==> config.mk <==
export PLATFORM = asap7
export DESIGN_NAME = mem_access_stage
export DESIGN_NICKNAME = d
export VERILOG_FILES = /design/src/rtl/mem_access_stage.sv
export SDC_FILE = /design/constraint.sdc
export NUM_CORES = 1
export LEC_CHECK = 0
export BUFFER_PORTS_ARGS = -buffer_cell BUFx2_ASAP7_75t_R
export CORE_AREA = 1 1 15.2 15.4
export CORNER = TC
export DETAILED_ROUTE_END_ITERATION = 16
export DIE_AREA = 0 0 16.2 16.4
export HOLD_SLACK_MARGIN = 2.0
export PLACE_DENSITY = 0.77
export SLEW_MARGIN = 20
export SYNTH_ARGS = -nofsm -noshare
export SYNTH_HDL_FRONTEND = slang
export SYNTH_SLANG_ARGS = --single-unit
==> constraint.sdc <==
# times in ps, capacitances in fF
create_clock -name clk -period 905 [get_ports clk]
set_input_delay 226.25 -clock clk [delete_from_list [all_inputs] [get_ports clk]]
set_output_delay 226.25 -clock clk [all_outputs]
set_load 5 [all_outputs]
==> src/rtl/mem_access_stage.sv <==
// mem_access_stage
//   Memory stage of the 5-stage pipeline, between the EX/MEM and MEM/WB
//   registers. Non-memory instructions pass straight through in one cycle.
//   Loads and stores run over a req/ack data-memory port. While an access is
//   outstanding, stall freezes IF..EX and the EX/MEM register.
//
// Ports
//   clk, rst          pipeline clock (rising edge), async active-high reset
//   exmem*            instruction currently in MEM (held stable while stall=1)
//   dmemReq/We/Addr/Wdata/Be   registered request, held for the whole access
//   dmemRdata/dmemAck          single-cycle completion with read data
//   stall             combinational: hold upstream stages this cycle
//   memwbRd/Wb/Data   MEM/WB register read by write-back and forwarding
//   memErr            sticky misalign/timeout flag, cleared only by rst
module mem_access_stage #(
  parameter int TIMEOUT = 16
) (
  input  logic        clk,
  input  logic        rst,
  input  logic [4:0]  exmemRd,
  input  logic [31:0] exmemAlu,
  input  logic [31:0] exmemReg2,
  input  logic        exmemWb,
  input  logic        exmemMemRead,
  input  logic        exmemMemWrite,
  input  logic [2:0]  exmemFunc3,
  input  logic [31:0] dmemRdata,
  input  logic        dmemAck,
  output logic        dmemReq,
  output logic        dmemWe,
  output logic [31:0] dmemAddr,
  output logic [31:0] dmemWdata,
  output logic [3:0]  dmemBe,
  output logic        stall,
  output logic [4:0]  memwbRd,
  output logic        memwbWb,
  output logic [31:0] memwbData,
  output logic        memErr
);

  localparam int CW = (TIMEOUT > 1) ? $clog2(TIMEOUT) : 1;

  typedef enum logic {IDLE, BUSY} state_t;

  state_t        state;
  logic [CW-1:0] count;
  logic          ld_q;
  logic [1:0]    off_q;
  logic [2:0]    f3_q;

  logic          memop;
  logic [1:0]    off;
  logic          is_byte;
  logic          is_half;
  logic          misalign;
  logic          last;
  logic [3:0]    be_next;
  logic [31:0]   wdata_next;

  // Pick the byte/half lane at the latched offset and extend it.
  function automatic logic [31:0] load_ext(input logic [31:0] rdata,
                                           input logic [1:0]  lane,
                                           input logic [2:0]  f3);
    logic [7:0]  b;
    logic [15:0] h;
    b = rdata[{lane, 3'b000} +: 8];
    h = lane[1] ? rdata[31:16] : rdata[15:0];
    case (f3)
      3'b000:  load_ext = {{24{b[7]}}, b};
      3'b100:  load_ext = {24'h000000, b};
      3'b001:  load_ext = {{16{h[15]}}, h};
      3'b101:  load_ext = {16'h0000, h};
      default: load_ext = rdata;
    endcase
  endfunction

  // Decode access size, alignment and byte-lane placement of the store data.
  always_comb begin
    memop   = exmemMemRead | exmemMemWrite;
    off     = exmemAlu[1:0];
    is_byte = (exmemFunc3 == 3'b000) || (exmemFunc3 == 3'b100);
    is_half = (exmemFunc3 == 3'b001) || (exmemFunc3 == 3'b101);
    if (is_byte) begin
      misalign   = 1'b0;
      be_next    = 4'b0001 << off;
      wdata_next = {4{exmemReg2[7:0]}};
    end else if (is_half) begin
      misalign   = off[0];
      be_next    = off[1] ? 4'b1100 : 4'b0011;
      wdata_next = {2{exmemReg2[15:0]}};
    end else begin
      // unsupported func3 values fall through to a word access
      misalign   = (off != 2'b00);
      be_next    = 4'b1111;
      wdata_next = exmemReg2;
    end
  end

  // Stall while a request is being launched or is still waiting on ack.
  always_comb begin
    last = (count == CW'(TIMEOUT - 1));
    if (rst) begin
      stall = 1'b0;
    end else if (state == IDLE) begin
      stall = memop & ~misalign;
    end else begin
      stall = ~dmemAck & ~last;
    end
  end

  // Access FSM, request register and MEM/WB register.
  always_ff @(posedge clk or posedge rst) begin
    if (rst) begin
      state     <= IDLE;
      count     <= '0;
      ld_q      <= 1'b0;
      off_q     <= 2'b00;
      f3_q      <= 3'b000;
      dmemReq   <= 1'b0;
      dmemWe    <= 1'b0;
      dmemAddr  <= 32'h0000_0000;
      dmemWdata <= 32'h0000_0000;
      dmemBe    <= 4'b0000;
      memwbRd   <= 5'd0;
      memwbWb   <= 1'b0;
      memwbData <= 32'h0000_0000;
      memErr    <= 1'b0;
    end else begin
      case (state)
        IDLE: begin
          if (memop && !misalign) begin
            state     <= BUSY;
            count     <= '0;
            ld_q      <= exmemMemRead;
            off_q     <= off;
            f3_q      <= exmemFunc3;
            dmemReq   <= 1'b1;
            // a load wins when both read and write are set
            dmemWe    <= exmemMemWrite & ~exmemMemRead;
            dmemAddr  <= {exmemAlu[31:2], 2'b00};
            dmemWdata <= wdata_next;
            dmemBe    <= be_next;
            memwbRd   <= 5'd0;
            memwbWb   <= 1'b0;
            memwbData <= 32'h0000_0000;
          end else if (memop) begin
            memErr    <= 1'b1;
            memwbRd   <= 5'd0;
            memwbWb   <= 1'b0;
            memwbData <= 32'h0000_0000;
          end else begin
            memwbRd   <= exmemRd;
            memwbWb   <= exmemWb;
            memwbData <= exmemAlu;
          end
        end
        BUSY: begin
          if (dmemAck) begin
            // ack on the timeout cycle still completes normally
            state     <= IDLE;
            count     <= '0;
            dmemReq   <= 1'b0;
            memwbRd   <= exmemRd;
            memwbWb   <= exmemWb;
            memwbData <= ld_q ? load_ext(dmemRdata, off_q, f3_q) : exmemAlu;
          end else if (last) begin
            state     <= IDLE;
            count     <= '0;
            dmemReq   <= 1'b0;
            memErr    <= 1'b1;
            memwbRd   <= 5'd0;
            memwbWb   <= 1'b0;
            memwbData <= 32'h0000_0000;
          end else begin
            count <= count + 1'b1;
          end
        end
        default: begin
          state   <= IDLE;
          count   <= '0;
          dmemReq <= 1'b0;
        end
      endcase
    end
  end

endmodule

Yosys cells after proc, flatten, opt, wreduce, memory -nomap -nowiden
Index checks and enable logic that the tools add are counted.
{"block": "totals", "ff_bits": 118, "inputBits": 110, "out_inout_bits": 110, "word_cells": 92}
{"block": "classes", "addsub": 1, "n_eq_ne": 13, "shift": 2, "n_mux": 43, "n_bitwise": 9, "reduce_logical": 10}
{"op": "two-way mux 32 bit", "count": 7}
{"op": "one-hot mux 32 bit (4 select lines)", "count": 1}
{"op": "one-hot mux 32 bit (2 select lines)", "count": 1}
{"op": "variable part select 32 x 6 -> 8 bit", "count": 1}
{"op": "two-way mux 4 bit", "count": 6}
{"op": "two-way mux 5 bit", "count": 4}
{"op": "two-way mux 1 bit", "count": 17}
{"op": "two-way mux 16 bit", "count": 1}
{"op": "== test 3 bit, second input constant", "count": 4}
{"op": "one-hot mux 5 bit (2 select lines)", "count": 1}
{"op": "one-hot mux 1 bit (2 select lines)", "count": 4}
{"op": "one-hot mux 4 bit (2 select lines)", "count": 1}
{"op": "== test 3 x 1 -> 1 bit, second input constant", "count": 2}
{"op": "logical NOT 3 bit", "count": 2}
{"op": "inequality test 2 bit, second input constant", "count": 3}
{"op": "NOT 1 bit", "count": 5}
{"op": "adder 4 x 1 -> 4 bit, second input constant", "count": 1}
{"op": "== test 4 bit, second input constant", "count": 1}
{"op": "inequality test 2 x 1 -> 1 bit, second input constant", "count": 2}
{"op": "AND reduction 2 bit", "count": 2}
{"op": "AND reduction 4 bit", "count": 1}
{"op": "<< shifter 1 x 2 -> 4 bit, first input constant", "count": 1}
{"op": "bitwise AND 1 bit", "count": 3}
{"op": "inequality test 3 x 2 -> 1 bit, second input constant", "count": 1}
{"op": "5 further kinds", "count": 6}

Logic depth before layout (Yosys ltp)
Gate-level depths: netlist of the first run.
{"block": "depth", "word_depth": 8, "mapped_depth": 8}

Least setup slack after synthesis of the first run
No wires, ideal clock.
{"block": "synth_timing", "path_kind": "input port to output port", "from": "in rst", "to": "out stall", "arrival_ps": 658.8, "t_required_ps": 678.8, "path_slack_ps": 20.0, "stages": 2, "cell_sequence": "INVx1 AND2x2"}
{"block": "synth_between", "elab_chain_cells": 1}
{"item": "start, declared", "line_no": "19", "text": "input logic rst,"}
{"item": "two-way mux 1 bit", "line_no": "102", "text": "if (rst) begin"}
{"item": "end, declared", "line_no": "34", "text": "output logic stall,"}
No other way between the ends.

Final worst setup path of the first run
{"block": "layout_timing", "from": "in exmemFunc3[0]", "to": "out stall"}
{"block": "layout_between", "elab_chain_cells": 8}
{"item": "start, declared", "line_no": "26", "text": "input logic [2:0] exmemFunc3,"}
{"item": "== test 3 x 1 -> 1 bit / == test 3 bit (equally long branches)", "line_no": "82", "text": "is_half = (exmemFunc3 == 3'b001) || (exmemFunc3 == 3'b101);"}
{"item": "logical OR 1 bit", "line_no": "82"}
{"item": "two-way mux 1 bit", "line_no": "87", "text": "end else if (is_half) begin"}
{"item": "two-way mux 1 bit (*)", "line_no": "83", "text": "if (is_byte) begin"}
{"item": "NOT 1 bit (*)", "line_no": "105", "text": "stall = memop & ~misalign;"}
{"item": "bitwise AND 1 bit (*)", "line_no": "105"}
{"item": "two-way mux 1 bit (*)", "line_no": "104", "text": "end else if (state == IDLE) begin"}
{"item": "two-way mux 1 bit (*)", "line_no": "102"}
Mark *: on every way between the ends. The rest lies on a longest branch, timed or not.

==> results of run 1 <==
## worst min-delay path by stage
stage / start / to / slack [ps] / depth (start not counted)
final: memwbData[23] / memwbData[23] / 57 / 1
after global routing: dmemWdata[11] / dmemWdata[11] / 59 / 1
after CTS: memwbData[23] / memwbData[23] / 57 / 1
after detailed placement: memwbData[23] / memwbData[23] / 57 / 1
after global placement: memwbData[23] / memwbData[23] / 57 / 1
after floorplan: memwbData[23] / memwbData[23] / 55 / 1
## state kept, by name, summed over array words and instances, names as in the netlist, 2 cells and up
name	count
count	4
dmemAddr	30
dmemBe	4
dmemWdata	32
f3_q	3
memwbData	32
memwbRd	5
off_q	2
## synth_stat cells
cell,count
AO222x2,6
INVx1,140
OA22x2,7
AND3x1,14
AO21x1,26
OAI21x1,4
OA21x2,86
AO32x1,20
OR4x1,1
TIELOx1,1
AO32x2,10
AO221x1,13
BUFx6f,2
BUFx12f,1
AO21x2,1
OR2x2,4
DFFASRHQNx1,118
NAND2x1,56
OA222x2,1
OAI22x1,2
AO22x1,11
TIEHIx1,1
BUFx2,40
AOI211x1,1
AND2x2,23
BUFx4f,1
NOR2x1,4
BUFx3,11
OA211x2,29
AOI21x1,28
OR3x1,49
AOI22x1,14
## area by class of cell
type	instances	area [um^2]
Inverter	140	6.167
Clock buffer	24	4.447
Sequential cell	118	44.73
Fill cell	1143	78.41
Tap cell	106	3.091
Tie cell	120	5.249
Clock inverter	6	0.4957
Multi-Input combinational cell	410	43.23
Timing Repair Buffer	225	16.64
## through the flow
| step | utilization [%] | total power [mW] | hold slack, ps | instances |
|---|---|---|---|---|
| 4_1_cts | 61.27 | 0.6540 | 56.62 | 1149 |
| 3_3_place_gp | 58.68 | 0.4847 | 57.30 | 1117 |
| 2_1_floorplan | - | 0.4228 | 55.07 | 843 |
| 3_5_place_dp | 58.83 | 0.4883 | 56.94 | 1119 |
| 5_1_grt | 61.27 | 0.6714 | 58.89 | 1149 |
| 6_report | 61.27 | 0.6523 | 56.80 | 1149 |
## per-layer routing
layer | share of wire (%) | vias up | track usage, %
M2 | 34 | 4497 | 26.56
M7 | 0 | - | 0
M6 | 0 | 0 | 0
M4 | 16 | 129 | 5.995
M5 | 4.5 | 0 | 3.770
M3 | 46 | 737 | 21.60
M1 | - | 2976 | -
## worst max-delay path, stage by stage
cell and delay, ps:
BUFx2 43, AO21x1 36, AO21x2 26, OR2x2 69, NAND2x1 42, AND2x2 29
BUFx2 28
## power by group through the flow
stage               Clock [mW]  Sequential [mW]  Combinational (mW)
floorplan                    0            0.206               0.217
global placement             0            0.210               0.275
detailed placement           0            0.211               0.278
CTS                      0.168            0.208               0.278
global route             0.173            0.210               0.289
finish                   0.166            0.208               0.278
## cells by family (layout without fill, tap and decap cells)
| logic type | Yosys count | after routing | synth area share, % |
|---|---|---|---|
| AOI/OAI and AO/OA | 259 | 259 | 30.39 |
| DFF | 118 | 118 | 45.31 |
| and+or+nand+nor | 151 | 151 | 13.40 |
| buffers and inverters | 195 | 395 | 10.81 |
| other | 2 | 120 | 0.08861 |
==> qor.csv, run 1 <==
stage,metric,value,unit
critical_path,"setup slack, reg-to-reg",452,ps
cts,CTS Buffer Depth,2,
synthesis,Mapped Cells,725,
layout,share of cells above drive strength 1,40.65,%
timing,RSZ-0062 raised after global routing,no,
critical_path,"Req. time, crit path",679,ps
critical_path,crit path launch type,input port,
power_and_ir_drop,Clock power frac,25.5,%
synthesis,sequential area share after synthesis,45.31,%
routing,First-pass DRT Iterations,4,
cts,Worst-Skew Late Latency,84,ps
layout,post-route cell area,124.0,um^2
timing,Slew @ Worst Pin,235.7,ps
job,max-cap violations,0,
critical_path,RR Startpoint,state,
critical_path,Register-to-Register Path Depth,5,
synthesis,Unique masters post-synth,32,
floorplan,Initial Util,48.76,%
placement,IO Port Bufs,217,
cts,# Post-CTS Setup Buffers,0,
placement,Placement Cell Area,119.1,um^2
synthesis,Yosys top cell by area,DFFASRHQNx1,
timing,Setup TNS,0,ps
power_and_ir_drop,VDD IR max,1.562,mV
routing,wire length on M4,416,um
synthesis,Yosys top cell area share,45.31,%
layout,most frequent cells in the layout,"BUFx2 (219), INVx1 (138), DFFASRHQNx1 (118), TIEHIx1 (118), OA21x2 (86)",
power_and_ir_drop,Int Power,397.9,uW
timing,Setup Skew,5.805,ps
layout,# diodes,0,
routing,DRT Wirelength,2601,um
global_routing,vias in the first global route,7427,
timing,minimum clock period,734.2,ps
power_and_ir_drop,switching part of the total,38.98,%
cts,CTS tree,built,
timing,Max Fclk,1.362,GHz
critical_path,crit path capture,stall,
power_and_ir_drop,LEAKAGE,85.70,nW
routing,Post-DRT Antenna Nets,0,
critical_path,CP arrival,508,ps
critical_path,CP Launch Point,exmemFunc3[0],
routing,WL/cell,2.264,um
cts,total CTS buffers,17,
cts,# hold bufs at CTS,0,
power_and_ir_drop,Comb power frac,42.6,%
cts,# H-tree levels,4,
floorplan,FP Rows,53,
critical_path,crit-path max FO,31,
timing,Slew headroom,26.36,%
cts,Clock Sinks,118,
global_routing,first-pass GRT wire length,3905,um
power_and_ir_drop,register share of total power,31.9,%
floorplan,Std-Cell Core Area,202.5,um^2
layout,final net count,1142,
floorplan,Die Span Y,16.40,um
hold_path,class of the worst hold path,flip-flop to flip-flop,
global_routing,GRT Residual Overflow,0,
routing,via count,8339,
floorplan,overall die width,16.20,um
timing,Max Slew Vio Count,0,
floorplan,area of the die,265.7,um^2
cts,Post-CTS Resized,0,
synthesis,Synth area leaders,"DFFASRHQNx1 (45%), OA21x2 (8.9%), INVx1 (6.2%)",
power_and_ir_drop,PwrDens,5258,nW/um^2
timing,Setup WS post-layout,170.8,ps
placement,DP Worst Slack,170.0,ps
routing,DR WL M3,1188,um
power_and_ir_drop,Net Sw Power,254.3,uW
cts,clock slew at reported path FFs,13,ps
run_status,status,"finished, final reports clean",
layout,"leading cell type in the layout, fill and taps excluded",BUFx2,
global_routing,largest net degree at the start of global routing,68,
routing,Vias per Instance,7.258,
global_routing,GRT Total Usage,11.69,%
layout,Layout area overhead,25.65,%
timing,# setup viols final,0,
critical_path,Critical Path End Type,primary output,
critical_path,reg2reg end,memwbData[15],
placement,Final GP Congestion,0.5749,
timing,Final Hold Vio Count,0,
routing,residual DRC count,0,
routing,drt first-iter violations,201,
floorplan,# IOs,220,
synthesis,mapped cell area,98.72,um^2
critical_path,WS Path Type,input port to primary output,
synthesis,Ys Warns,1,
timing,Tcrit/Tclk final,81.13,%
routing,wire length on M2,879,um
cts,clock root buffer,BUFx4,
synthesis,number of synthesized register bits,118,
placement,post-DP HPWL,1933,um
synthesis,Mapped Avg Cell Area,0.1362,um^2
Power figures use the tool's default switching activity.
==> run 2: changes to the inputs <==
- CORE_AREA: 1 1 15.2 15.4 -> 1 1 15.3 15.5
- DIE_AREA: 0 0 16.2 16.4 -> 0 0 16.3 16.5
- PLACE_DENSITY: 0.77 -> 0.79
- clock period: 905 -> 630 ps (I/O delays scaled with it)
==> run 2 against run 1 <==
Utilization is 0.078 points lower. Power is 44% higher. Sequential power is 44% higher. Combinational power is 44% higher. Global-route usage is 0.19 points higher. Via count hardly changed. Clock power is 47% higher. Critical path type is now flip-flop to primary output. Largest power group unchanged.
==> qor.csv, run 2 (same netlist as run 1, synthesis figures left out) <==
stage,metric,value,unit,change
layout,final net count,1146,,+0.35%
floorplan,overall die width,16.30,um,+0.62%
routing,Vias per Instance,7.219,,-0.53%
routing,via count,8338,,-0.012%
global_routing,largest net degree at the start of global routing,54,,-21%
job,max-cap violations,0,,unchanged
placement,IO Port Bufs,217,,unchanged
cts,CTS Buffer Depth,2,,unchanged
routing,DRT Wirelength,2638,um,+1.4%
cts,clock slew at reported path FFs,16,ps,+3 ps
cts,clock root buffer,BUFx4,,
critical_path,"Req. time, crit path",473,ps,-206 ps
placement,dpl cells,1123,,+0.36%
power_and_ir_drop,LEAKAGE,86.07,nW,+0.43%
power_and_ir_drop,Clock power frac,25.9,%,+0.4 points
layout,biggest regs,"dmemWdata (32), memwbData (32), dmemAddr (30)",,
global_routing,GRT Residual Overflow,0,,unchanged
timing,Slew headroom,32.33,%,+6.0 points
global_routing,vias in the first global route,7563,,+1.8%
power_and_ir_drop,Total Power,942.5,uW,+44%
floorplan,# IOs,220,,unchanged
cts,# hold bufs at CTS,0,,unchanged
layout,"non-filler cells, final",1155,,+0.52%
power_and_ir_drop,Int Power,561.9,uW,+41%
placement,post-DP HPWL,1979,um,+2.3%
power_and_ir_drop,Comb power frac,42.4,%,-0.2 points
global_routing,GRT Total Usage,11.88,%,+0.19 points
cts,total CTS buffers,17,,unchanged
cts,Worst-Skew Late Latency,84,ps,about the same
floorplan,Die Span Y,16.50,um,+0.61%
timing,RSZ-0062 raised after global routing,no,,
layout,fin util,61.19,%,-0.078 points
floorplan,FP Rows,53,,unchanged
floorplan,area of the die,269.0,um^2,+1.2%
routing,WL/cell,2.284,um,+0.90%
critical_path,Critical Path End Type,primary output,,
routing,residual DRC count,0,,unchanged
critical_path,CP most frequent cell,NAND2x1,,
critical_path,slowest CP cell,DFFASRHQNx1,,
timing,# setup viols final,0,,unchanged
timing,Setup TNS,0,ps,unchanged
cts,# H-tree levels,4,,unchanged
placement,Final GP Congestion,0.5761,,+0.21%
layout,"leading cell type in the layout, fill and taps excluded",BUFx2,,
critical_path,worst-path cell chain,"OR3x1, OR2x2, NAND2x1, NAND2x1, AND2x2, BUFx2",,
critical_path,CP max stage delay,70,ps,about the same
routing,Post-DRT Antenna Nets,0,,unchanged
floorplan,Initial Util,48.39,%,-0.37 points
cts,# Post-CTS Setup Buffers,0,,unchanged
power_and_ir_drop,register share of total power,31.7,%,-0.2 points
timing,Tcrit/Tclk final,85.52,%,
layout,most frequent cells in the layout,"BUFx2 (218), INVx1 (138), DFFASRHQNx1 (118), TIEHIx1 (118), OA21x2 (86)",,
critical_path,CP arrival,381,ps,-127 ps
routing,First-pass DRT Iterations,4,,unchanged
timing,Final Hold Vio Count,0,,unchanged
global_routing,first-pass GRT wire length,3988,um,+2.1%
timing,Slew @ Worst Pin,216.6,ps,-19.11 ps
cts,CTS tree,built,,
critical_path,crit path launch type,flip-flop,,
critical_path,WS Path Type,flip-flop to primary output,,
layout,Layout area overhead,26.45,%,
power_and_ir_drop,switching part of the total,40.37,%,+1.4 points
timing,Setup Skew,5.288,ps,-0.5172 ps
critical_path,crit-path max FO,30,,-3.2%
timing,Max Fclk,1.856,GHz,
power_and_ir_drop,PwrDens,7550,nW/um^2,+44%
timing,Max Slew Vio Count,0,,unchanged
layout,share of cells above drive strength 1,40.99,%,+0.34 points
cts,Post-CTS Resized,0,,unchanged
power_and_ir_drop,VDD IR max,2.187,mV,+40%
routing,drt first-iter violations,298,,+48%
cts,Clock Sinks,118,,unchanged
timing,minimum clock period,538.8,ps,
run_status,status,"finished, final reports clean",,
hold_path,class of the worst hold path,flip-flop to flip-flop,,
power_and_ir_drop,Net Sw Power,380.4,uW,+50%
floorplan,Std-Cell Core Area,204.0,um^2,+0.76%
layout,# diodes,0,,unchanged
==> run 2: cell types whose count changed in the layout (fill, tap and decap cells not counted), sizes merged <==
cell,previous run,this run
INV,146,149
BUF,249,250
CKINVDC,0,2
==> run 2: routing by layer <==
metal / wire, um / up-vias / GRT usage (%) / share of wire, %
M1: - / 2986 / - / -
M2: 849 / 4455 / 26.38 / 32
M3: 1242 / 770 / 23.19 / 47
M4: 440 / 127 / 5.760 / 17
M5: 105 / 0 / 3.215 / 4.0
M6: 0 / 0 / 0 / 0
M7: 0 / - / 0 / 0
==> run 2: final timing paths <==
path / depth (start not counted) / startpoint / to / slack (ps)
max reg2reg: 6 / state / dmemWdata[13] / 164
min in group asynchronous: 2 / rst / memwbData[4] / 102
min: 1 / memwbData[31] / memwbData[31] / 58
max: 6 / count[0] / stall / 91
min reg2reg: 1 / memwbData[31] / memwbData[31] / 58
max in group asynchronous: 4 / rst / dmemAddr[23] / 320
==> run 2: stage by stage <==
step                      hold slack [ps]  setup WS, ps  cell area (um^2)
final                               57.55         91.23             124.8
after global routing                58.66         81.23             124.8
after detailed placement            57.89         110.5             119.3
after floorplan                     55.07         77.64             103.9
after global placement              56.85         113.4             119.3
after CTS                           57.58         92.75             124.8
==> run 2: layout make-up <==
cell class                      count  area, um^2
Fill cell                        1115       79.17
Multi-Input combinational cell    410       43.23
Tap cell                          106       3.091
Timing Repair Buffer              229       16.87
Inverter                          140       6.167
Tie cell                          120       5.249
Sequential cell                   118       44.73
Clock inverter                     11       1.531
Clock buffer                       21       3.966
==> run 2: power by group through the flow <==
stage | clock network, mW | registers [mW] | logic, mW
global placement | 0 | 0.302 | 0.396
floorplan | 0 | 0.295 | 0.311
global route | 0.253 | 0.302 | 0.415
CTS | 0.245 | 0.299 | 0.400
detailed placement | 0 | 0.303 | 0.399
finish | 0.244 | 0.299 | 0.399
==> run 2: worst max-delay path: cells and delay by family (launching register included) <==
kind | cells | cell delay [ps]
buf+inv | 1 | 28
flops | 1 | 70
simple gates | 5 | 195
